===== config.mk =====
export PLATFORM = ihp-sg13g2
export DESIGN_NAME = lane_fifo_arbiter_flat
export DESIGN_NICKNAME = d
export VERILOG_FILES = /design/src/rtl/lane_fifo_arbiter_if.sv /design/src/rtl/lane_fifo_arbiter.sv /design/src/flat_wrapper.sv
export SDC_FILE = /design/constraint.sdc
export NUM_CORES = 1
export LEC_CHECK = 0
export ABC_CLOCK_PERIOD_IN_PS = 2500
export BUFFER_PORTS_ARGS = -buffer_cell sg13g2_buf_2
export CELL_PAD_IN_SITES_DETAIL_PLACEMENT = 0
export CELL_PAD_IN_SITES_GLOBAL_PLACEMENT = 1
export CORE_ASPECT_RATIO = 1.4
export CORE_UTILIZATION = 40
export CTS_BUF_LIST = sg13g2_buf_8
export DETAILED_ROUTE_END_ITERATION = 8
export PLACE_DENSITY = 0.68
export SYNTH_ARGS = -nofsm -noshare
export SYNTH_HDL_FRONTEND = slang
export SYNTH_SLANG_ARGS = --single-unit

===== constraint.sdc =====
create_clock -name clk -period 2.5 [get_ports clk]
set_clock_uncertainty 0.1 [all_clocks]
set_input_delay 0.125 -clock clk [delete_from_list [all_inputs] [get_ports clk]]
set_output_delay 0.125 -clock clk [all_outputs]
set_load 0.1 [all_outputs]

===== src/rtl/lane_fifo_arbiter_if.sv =====
// lane_fifo_arbiter_if
// Bundles the two lane push streams coming from the class demux, the merged
// valid/ready output stream and the per-lane flow-control flags.
//   slave  : the arbiter side (consumes pushes, drives out/flags)
//   master : the environment side (drives pushes and out_ready)
// Signals:
//   in0/push0, in1/push1           lane data and write strobes
//   out, out_valid, out_lane       merged registered output word and its source lane
//   out_ready                      consumer accepts out this cycle
//   almost_full0/1, empty0/1       decoded per-lane occupancy
//   error0/1                       sticky per-lane overflow flags
interface lane_fifo_arbiter_if #(
  parameter int MAIN_SIZE = 8
);
  logic [MAIN_SIZE-1:0] in0;
  logic                 push0;
  logic [MAIN_SIZE-1:0] in1;
  logic                 push1;
  logic [MAIN_SIZE-1:0] out;
  logic                 out_valid;
  logic                 out_lane;
  logic                 out_ready;
  logic                 almost_full0;
  logic                 almost_full1;
  logic                 empty0;
  logic                 empty1;
  logic                 error0;
  logic                 error1;

  modport slave (
    input  in0, push0, in1, push1, out_ready,
    output out, out_valid, out_lane,
    output almost_full0, almost_full1, empty0, empty1, error0, error1
  );

  modport master (
    output in0, push0, in1, push1, out_ready,
    input  out, out_valid, out_lane,
    input  almost_full0, almost_full1, empty0, empty1, error0, error1
  );
endinterface


===== src/rtl/lane_fifo_arbiter.sv =====
// lane_fifo_arbiter
// Buffers the two demux lanes in independent FIFOs of 2**ADDR_SIZE entries
// and merges them onto one registered valid/ready output with round-robin
// arbitration. Each lane reports almost-full, empty and a sticky overflow
// error back to the demux.
// Ports:
//   clk    single clock, posedge
//   reset  asynchronous active-low reset
//   bus    lane_fifo_arbiter_if.slave (push streams, merged output, flags)
module lane_fifo_arbiter #(
  parameter int MAIN_SIZE = 8,
  parameter int ADDR_SIZE = 2,
  parameter int AFULL_TH  = 3
) (
  input  logic                 clk,
  input  logic                 reset,
  lane_fifo_arbiter_if.slave   bus
);

  localparam int DEPTH = 1 << ADDR_SIZE;
  localparam logic [ADDR_SIZE:0] DEPTH_C = DEPTH[ADDR_SIZE:0];
  localparam logic [ADDR_SIZE:0] AFULL_C = AFULL_TH[ADDR_SIZE:0];

  logic [1:0]           push;
  logic [1:0]           pop;
  logic [1:0]           empty;
  logic [1:0]           afull;
  logic [1:0]           err;
  logic [MAIN_SIZE-1:0] din  [2];
  logic [MAIN_SIZE-1:0] head [2];

  logic [MAIN_SIZE-1:0] out_q;
  logic                 out_valid_q;
  logic                 out_lane_q;
  logic                 rr_last_q;

  logic                 load_en;
  logic                 any_ne;
  logic                 sel;

  assign push    = {bus.push1, bus.push0};
  assign din[0]  = bus.in0;
  assign din[1]  = bus.in1;

  // ---- per-lane FIFO stage ----
  for (genvar g = 0; g < 2; g++) begin : g_lane
    logic [MAIN_SIZE-1:0] mem_q [DEPTH];
    logic [ADDR_SIZE-1:0] wr_q, rd_q;
    logic [ADDR_SIZE:0]   cnt_q, cnt_d;
    logic                 err_q;
    logic                 full;
    logic                 acc;
    logic                 ovf;

    assign full     = (cnt_q == DEPTH_C);
    assign empty[g] = (cnt_q == '0);
    assign afull[g] = (cnt_q >= AFULL_C);
    assign err[g]   = err_q;
    assign head[g]  = mem_q[rd_q];
    // A full lane still takes a push when the arbiter drains it in the same cycle.
    assign acc      = push[g] && (!full || pop[g]);
    assign ovf      = push[g] && full && !pop[g];

    always_comb begin
      cnt_d = cnt_q;
      if (acc && !pop[g])
        cnt_d = cnt_q + 1'b1;
      else if (!acc && pop[g])
        cnt_d = cnt_q - 1'b1;
    end

    always_ff @(posedge clk or negedge reset) begin
      if (!reset) begin
        wr_q  <= '0;
        rd_q  <= '0;
        cnt_q <= '0;
        err_q <= 1'b0;
      end else begin
        cnt_q <= cnt_d;
        if (acc)    wr_q  <= wr_q + 1'b1;
        if (pop[g]) rd_q  <= rd_q + 1'b1;
        if (ovf)    err_q <= 1'b1;
      end
    end

    // Storage needs no reset: the pointers alone define what is valid.
    always_ff @(posedge clk) begin
      if (acc) mem_q[wr_q] <= din[g];
    end
  end

  // ---- arbitration / output register stage ----
  assign load_en = !out_valid_q || bus.out_ready;
  assign any_ne  = !(empty[0] && empty[1]);
  // On a tie serve the lane not served last; otherwise the only non-empty lane.
  assign sel     = (!empty[0] && !empty[1]) ? !rr_last_q : empty[0];
  assign pop     = (load_en && any_ne) ? (sel ? 2'b10 : 2'b01) : 2'b00;

  always_ff @(posedge clk or negedge reset) begin
    if (!reset) begin
      out_q       <= '0;
      out_valid_q <= 1'b0;
      out_lane_q  <= 1'b0;
      rr_last_q   <= 1'b1;
    end else if (load_en) begin
      if (any_ne) begin
        out_q       <= head[sel];
        out_lane_q  <= sel;
        out_valid_q <= 1'b1;
        rr_last_q   <= sel;
      end else begin
        out_valid_q <= 1'b0;
      end
    end
  end

  assign bus.out          = out_q;
  assign bus.out_valid    = out_valid_q;
  assign bus.out_lane     = out_lane_q;
  assign bus.empty0       = empty[0];
  assign bus.empty1       = empty[1];
  assign bus.almost_full0 = afull[0];
  assign bus.almost_full1 = afull[1];
  assign bus.error0       = err[0];
  assign bus.error1       = err[1];

endmodule


===== src/flat_wrapper.sv =====
// flat-port wrapper written by rule: the top's interface ports become plain ports
module lane_fifo_arbiter_flat 
#(
  parameter int MAIN_SIZE = 8,
  parameter int ADDR_SIZE = 2,
  parameter int AFULL_TH  = 3
)
  (clk, reset, bus_in0, bus_push0, bus_in1, bus_push1, bus_out_ready, bus_out, bus_out_valid, bus_out_lane, bus_almost_full0, bus_almost_full1, bus_empty0, bus_empty1, bus_error0, bus_error1);
  lane_fifo_arbiter_if #(.MAIN_SIZE(MAIN_SIZE)) bus_i ();
  input  logic clk;
  input  logic reset;
  input wire logic [$bits(bus_i.in0)-1:0] bus_in0;
  input wire logic [$bits(bus_i.push0)-1:0] bus_push0;
  input wire logic [$bits(bus_i.in1)-1:0] bus_in1;
  input wire logic [$bits(bus_i.push1)-1:0] bus_push1;
  input wire logic [$bits(bus_i.out_ready)-1:0] bus_out_ready;
  output wire logic [$bits(bus_i.out)-1:0] bus_out;
  output wire logic [$bits(bus_i.out_valid)-1:0] bus_out_valid;
  output wire logic [$bits(bus_i.out_lane)-1:0] bus_out_lane;
  output wire logic [$bits(bus_i.almost_full0)-1:0] bus_almost_full0;
  output wire logic [$bits(bus_i.almost_full1)-1:0] bus_almost_full1;
  output wire logic [$bits(bus_i.empty0)-1:0] bus_empty0;
  output wire logic [$bits(bus_i.empty1)-1:0] bus_empty1;
  output wire logic [$bits(bus_i.error0)-1:0] bus_error0;
  output wire logic [$bits(bus_i.error1)-1:0] bus_error1;
  assign bus_i.in0 = bus_in0;
  assign bus_i.push0 = bus_push0;
  assign bus_i.in1 = bus_in1;
  assign bus_i.push1 = bus_push1;
  assign bus_i.out_ready = bus_out_ready;
  assign bus_out = bus_i.out;
  assign bus_out_valid = bus_i.out_valid;
  assign bus_out_lane = bus_i.out_lane;
  assign bus_almost_full0 = bus_i.almost_full0;
  assign bus_almost_full1 = bus_i.almost_full1;
  assign bus_empty0 = bus_i.empty0;
  assign bus_empty1 = bus_i.empty1;
  assign bus_error0 = bus_i.error0;
  assign bus_error1 = bus_i.error1;
  lane_fifo_arbiter #(.MAIN_SIZE(MAIN_SIZE), .ADDR_SIZE(ADDR_SIZE), .AFULL_TH(AFULL_TH)) u_core (.clk(clk), .reset(reset), .bus(bus_i));
endmodule

==> impl_metrics.yaml, run 1 <==
outcome:
  outcome: "finished with violations"
  failed_checks: "max-fanout violations"
finish:
  fillCellCount: 1013
  nNetsFinal: 476
  syn2layout_area_growth_pct: 19.1
  multi_input_area_um2: 2950
  antennaDiodeCount: 0
  seq_area_um2: 4460
  drive_gt1_share_pct: 13.1
global_route:
  overflow: 0
  grt_pass1_vias: 2915
  antenna_found_initial: 0
  grt_max_degree: 17
  grtUsageTotal_pct: 5.82
  grt_pass1_wl_um: 19300
routing:
  firstDrtPassIters: 4
  drt_iter0_drc: 83
  drtAntennaViolNets: 0
  metal3WireLength_um: 5410
  drt-total-wl_um: 12200
  viasPerCell: 5.83
  drt-metal2-wl_um: 6650
  vias: 2669
  wl_metal4_um: 106
  wl_per_cell_um: 26.6
  post-route-drc-count: 0
worst_hold_path:
  min_from: "bus_push1"
  min_path_cells: 3
  hold_class: "input port to register"
worst_setup_path:
  end_kind: "register"
  crit_buf_inv: 1
  r2r_cells: 5
  cp_num_cells: 5
  startpoint_type: "register"
  cpMaxStageDelayCell: "a21oi_2"
  cp_slowest_stage_delay_ns: 0.33
  cp.arrival_ns: 1.55
  critPathKind: "register to register"
  crit_start: "u_core.g_lane[1].cnt_q[1]"
  crit_family: "compound AO/OA/AOI/OAI gates"
  required_ns: 2.51
  reg2reg_from: "u_core.g_lane[1].cnt_q[1]"
  path_cells: "or3_1, inv_2, o21ai_1, a21oi_2, mux2_1"
  cp_max_fo: 8
timing:
  rsz0062_at_grt: "false"
  worst_pin_slew_ns: 0.431
  hold_violations: 0
  hold_slack_ns: 0.0186
  fmax_mhz: 648
  final_max_slew_viol_count: 0
  slew_headroom_pct: 82.8
  period_needed_ns: 1.54
  setup_violations: 0
  timing.final.crit_share_pct: 61.7
  drv_fanout: 1
  setup_tns_ns: 0
logic_synthesis:
  ys_warn_count: 1
  synthFlopType: "dfrbpq_1"
  syn_avg_cell_area_um2: 24.1
  ys_top_cells_by_count: "dfrbpq_1, mux2_1, nand2_1"
  synth_top_area_cell: "dfrbpq_1"
  yosys.cell_types.count: 33
  synthCells: 317
  synthTopCellsByArea: "dfrbpq_1, mux2_1, mux4_1, nand2_1, o21ai_1"
  synth_top_area_share_pct: 58.4
  yosys_register_bits: 91
  synth_most_common_cell: "dfrbpq_1"
  synth-seq-area-share_pct: 58.4
  netlist_area_um2: 7630
pwr:
  ir_drop_v: 0.00694
  leakagePower_nw: 644
  power_density_nw_per_um2: 672
floorplan:
  rows: 42
  nWellTaps: 0
  die_y_um: 198
  start_util_pct: 41.4
  dieArea_um2: 30100
  io_pins: 37
  core_um2: 18400
  die_width_um: 152
clocking:
  cts_tree: "built"
  cts_setup_buffers: 0
  cts-root-buf: "buf_8"
  cts_resized: 0
  ctsLongestPathBuffers: 2
  numCtsBuffers: 17
  insertion_delay_ns: 0.23
  ctsHoldBuffers: 12
  htree_num_levels: 4
  cts.sink_count: 91
  clk_pin_slew_ns: 0.03
placement:
  dpl.hpwl_um: 8860
  io_buffer_count: 36
  gp_congestion: 0.488
job:
  cap_violations: 0
final cells by class:
type / instances / share of cell area [%]
flip-flops and latches: 91 / 49.0
repair buffers: 72 / 7.96
inverters: 11 / 0.738
clock buffers: 17 / 4.41
tie cells: 64 / 5.11
multi-input cells: 198 / 32.4
clock inverters: 5 / 0.299
registers in the layout, summed over array words and instances (netlist names):
name                  flops
u_core.g_lane.mem_q      64
u_core.bus.out            8
u_core.g_lane.cnt_q       6
u_core.g_lane.rd_q        4
u_core.g_lane.wr_q        4
u_core.bus.error0         1
u_core.bus.error1         1
u_core.bus.out_lane       1
u_core.bus.out_valid      1
u_core.rr_last_q          1
metrics by stage:
stage                     power, mW  area, um2  cells  utilization, %  setup slack, ns
after global placement         5.25       8420    421            45.7            0.952
final                          6.11       9090    458            49.3            0.958
after floorplan                4.83       8090    380               -             1.06
after CTS                      6.16       9040    455            49.0            0.939
after global routing           6.41       9090    458            49.3            0.790
after detailed placement       5.28       8420    421            45.7            0.951
cell families (layout without fill, tap and decap cells):
family / count (synthesis) / after routing / share of synthesized area [%]
multiplexers: 81 / 81 / 23.4
AND/OR/NAND/NOR: 64 / 64 / 7.35
other: 1 / 64 / 0.0951
buffers and inverters: 27 / 105 / 2.83
flip-flops: 91 / 91 / 58.4
XOR/XNOR: 9 / 9 / 1.71
AO/OA/AOI/OAI: 44 / 44 / 6.15
worst paths after layout:
kind	endpoint	slack, ns
max in group asynchronous	u_core.g_lane[0].cnt_q[1]	1.41
min reg2reg	u_core.bus.out[0]	0.18
min in group asynchronous	u_core.g_lane[1].cnt_q[0]	0.36
max reg2reg	u_core.g_lane[0].mem_q[3][4]	0.96
min	u_core.g_lane[1].wr_q[0]	0.02
max	u_core.g_lane[0].mem_q[3][4]	0.96
worst register-to-register path: stages, from the launching register on:
cell and delay (ns):
dfrbpq_1 0.24, or3_1 0.18, inv_2 0.07, o21ai_1 0.31, a21oi_2 0.33, mux2_1 0.19
layer usage:
layer	track usage (%)	share of wire (%)	vias up
Metal5	0	0	-
Metal2	14.7	55	1184
Metal4	0	0.87	0
Metal3	9.26	44	27
Metal1	-	-	1458
cell usage in the layout (no fill, tap or decap), drive strengths merged, types with 4 or more instances in the layout:
cell	n
nand2	22
a21oi	11
dfrbpq	91
inv	16
nor3	5
nor2	8
a22oi	10
xnor2	7
tiehi	64
a21o	4
mux4	16
dlygate4sd3	15
mux2	65
nand3	6
buf	74
and2	6
o21ai	16
where the power goes:
group	switching, mW	internal, mW
Combinational	1.03	0.936
Clock	0.358	0.501
Sequential	0.311	2.97
Total	1.70	4.41
Note: power is estimated with default switching activity, not from simulation.
==> run 2, diff against run 1 <==
--- a/config.mk
+++ b/config.mk
@@ -5,7 +5,7 @@
 export SDC_FILE = /design/constraint.sdc
 export NUM_CORES = 1
 export LEC_CHECK = 0
-export ABC_CLOCK_PERIOD_IN_PS = 2500
+export ABC_CLOCK_PERIOD_IN_PS = 1500
 export BUFFER_PORTS_ARGS = -buffer_cell sg13g2_buf_2
 export CELL_PAD_IN_SITES_DETAIL_PLACEMENT = 0
 export CELL_PAD_IN_SITES_GLOBAL_PLACEMENT = 1
==> constraint.sdc (replaced) <==
create_clock -name clk -period 1.5 [get_ports clk]
set_clock_uncertainty 0.1 [all_clocks]
set_input_delay 0.075 -clock clk [delete_from_list [all_inputs] [get_ports clk]]
set_output_delay 0.075 -clock clk [all_outputs]
set_load 0.1 [all_outputs]
==> impl_metrics.yaml, run 2 (synthesis results as in run 1) <==
outcome:
  outcome: "finished with violations"
  failed_checks: "max-fanout violations"
worst_setup_path:
  startpoint_type: "register"
  r2r_setup_slack_ns: 0.15
  critPathKind: "register to register"
  required_ns: 1.51
  end_kind: "register"
  cp_max_fo: 8
  cp.arrival_ns: 1.35
floorplan:
  io_pins: 37
  start_util_pct: 41.4
  nWellTaps: 0
  rows: 42
  core_um2: 18400
  die_width_um: 152
  die_y_um: 198
  dieArea_um2: 30100
placement:
  place_ws_ns: 0.161
  dpl.hpwl_um: 8950
  gp_congestion: 0.488
  io_buffer_count: 36
  dpl-instance-area_um2: 8520
  dp.cells: 429
clocking:
  clk_pin_slew_ns: 0.03
  cts_setup_buffers: 0
  cts-root-buf: "buf_8"
  cts_tree: "built"
  ctsLongestPathBuffers: 2
  insertion_delay_ns: 0.23
  numCtsBuffers: 17
  cts_resized: 0
  cts.sink_count: 91
  ctsHoldBuffers: 19
  htree_num_levels: 4
global_route:
  grt_max_degree: 17
  grt_pass1_wl_um: 19500
  antenna_found_initial: 0
  grt_pass1_vias: 3002
  grtUsageTotal_pct: 5.86
  overflow: 0
finish:
  post-route-cell-area_um2: 9260
  antennaDiodeCount: 0
  drive_gt1_share_pct: 15.1
  largest_register_ffs: 64
  final_common_cell: "dfrbpq_1"
  nNetsFinal: 488
  syn2layout_area_growth_pct: 21.3
  instances_no_fill: 470
  mostFrequentLayoutCells: "dfrbpq_1, mux2_1, tiehi"
  top_register: "u_core.g_lane.mem_q"
routing:
  wl_metal4_um: 29
  post-route-drc-count: 0
  vias: 2700
  viasPerCell: 5.74
  metal3WireLength_um: 5370
  drtAntennaViolNets: 0
  drt-total-wl_um: 12200
  firstDrtPassIters: 4
  wl_per_cell_um: 26.0
  drt-metal2-wl_um: 6820
  drt_iter0_drc: 87
pwr:
  power_switching_mw: 2.84
  power_density_nw_per_um2: 1110
  seqPwrFrac_pct: 53.4
  leakagePower_nw: 633
  ir_drop_v: 0.0105
  pwr-share-comb_pct: 32.7
  switching_share_pct: 27.7
  power.share.clock_pct: 13.9
  p_int_mw: 7.41
timing:
  fmax_mhz: 742
  final_max_slew_viol_count: 0
  worst_pin_slew_ns: 0.233
  setup_tns_ns: 0
  worst_slack_ns: 0.152
  drv_fanout: 1
  period_needed_ns: 1.35
  timing.final.crit_share_pct: 89.9
  hold_violations: 0
  setup_violations: 0
  rsz0062_at_grt: "false"
  slew_headroom_pct: 90.7
worst_hold_path:
  hold_class: "input port to register"
job:
  cap_violations: 0
[run 2: changes by cell type in the layout (fill, tap and decap cells not counted)]
cell	delta
buf_2	+9
buf_1	-3
buf_8	+1
buf_4	+1
dlygate4sd3_1	+4
[run 2: path summary, 6_finish.rpt]
kind                                           start                  endpoint  cells after the start
max in group asynchronous                      reset  u_core.g_lane[1].rd_q[0]                      3
min in group asynchronous                      reset  u_core.g_lane[1].wr_q[0]                      2
setup reg to reg           u_core.g_lane[1].cnt_q[1]         u_core.bus.out[2]                      6
hold reg to reg                    u_core.bus.out[7]         u_core.bus.out[7]                      2
setup / recovery           u_core.g_lane[1].cnt_q[1]         u_core.bus.out[2]                      6
hold / removal                         bus_out_ready      u_core.bus.out_valid                      3
[run 2: area by class of cell]
cell class / instances / area [um2]
clock inverter: 5 / 27.2
inverter: 11 / 67.1
sequential: 91 / 4460
clock buffer: 17 / 401
multi-input combinational: 198 / 2950
fill: 1022 / 9190
tie: 64 / 464
timing repair buffer: 84 / 887
[run 2: worst max-delay path, stage by stage, from the launching register on]
cell and delay (ns):
dfrbpq_1 0.23, or3_1 0.23, a221oi_1 0.15, buf_1 0.20, buf_1 0.17, a22oi_1 0.09, nand2_1 0.06
[run 2: metrics by stage]
stage,hold WS [ns],total power [mW],util (%)
6_report,0.0402,10.2,50.2
2_1_floorplan,0.0720,8.05,-
3_5_place_dp,0.173,8.86,46.2
4_1_cts,0.0166,10.4,50.2
3_3_place_gp,0.173,8.82,46.2
5_1_grt,0.0360,10.7,50.2
[run 2: power by group through the flow]
stage	Combinational [mW]	Clock (mW)	Sequential [mW]
after floorplan	2.28	0	5.77
after global placement	3.32	0	5.51
after detailed placement	3.34	0	5.52
after CTS	3.40	1.47	5.49
after global routing	3.61	1.55	5.58
final	3.35	1.43	5.47
[run 2: layer usage]
layer | share of wire (%) | global-route usage (%)
Metal2 | 56 | 15.1
Metal3 | 44 | 9.14
Metal4 | 0.24 | 0
Metal5 | 0 | 0
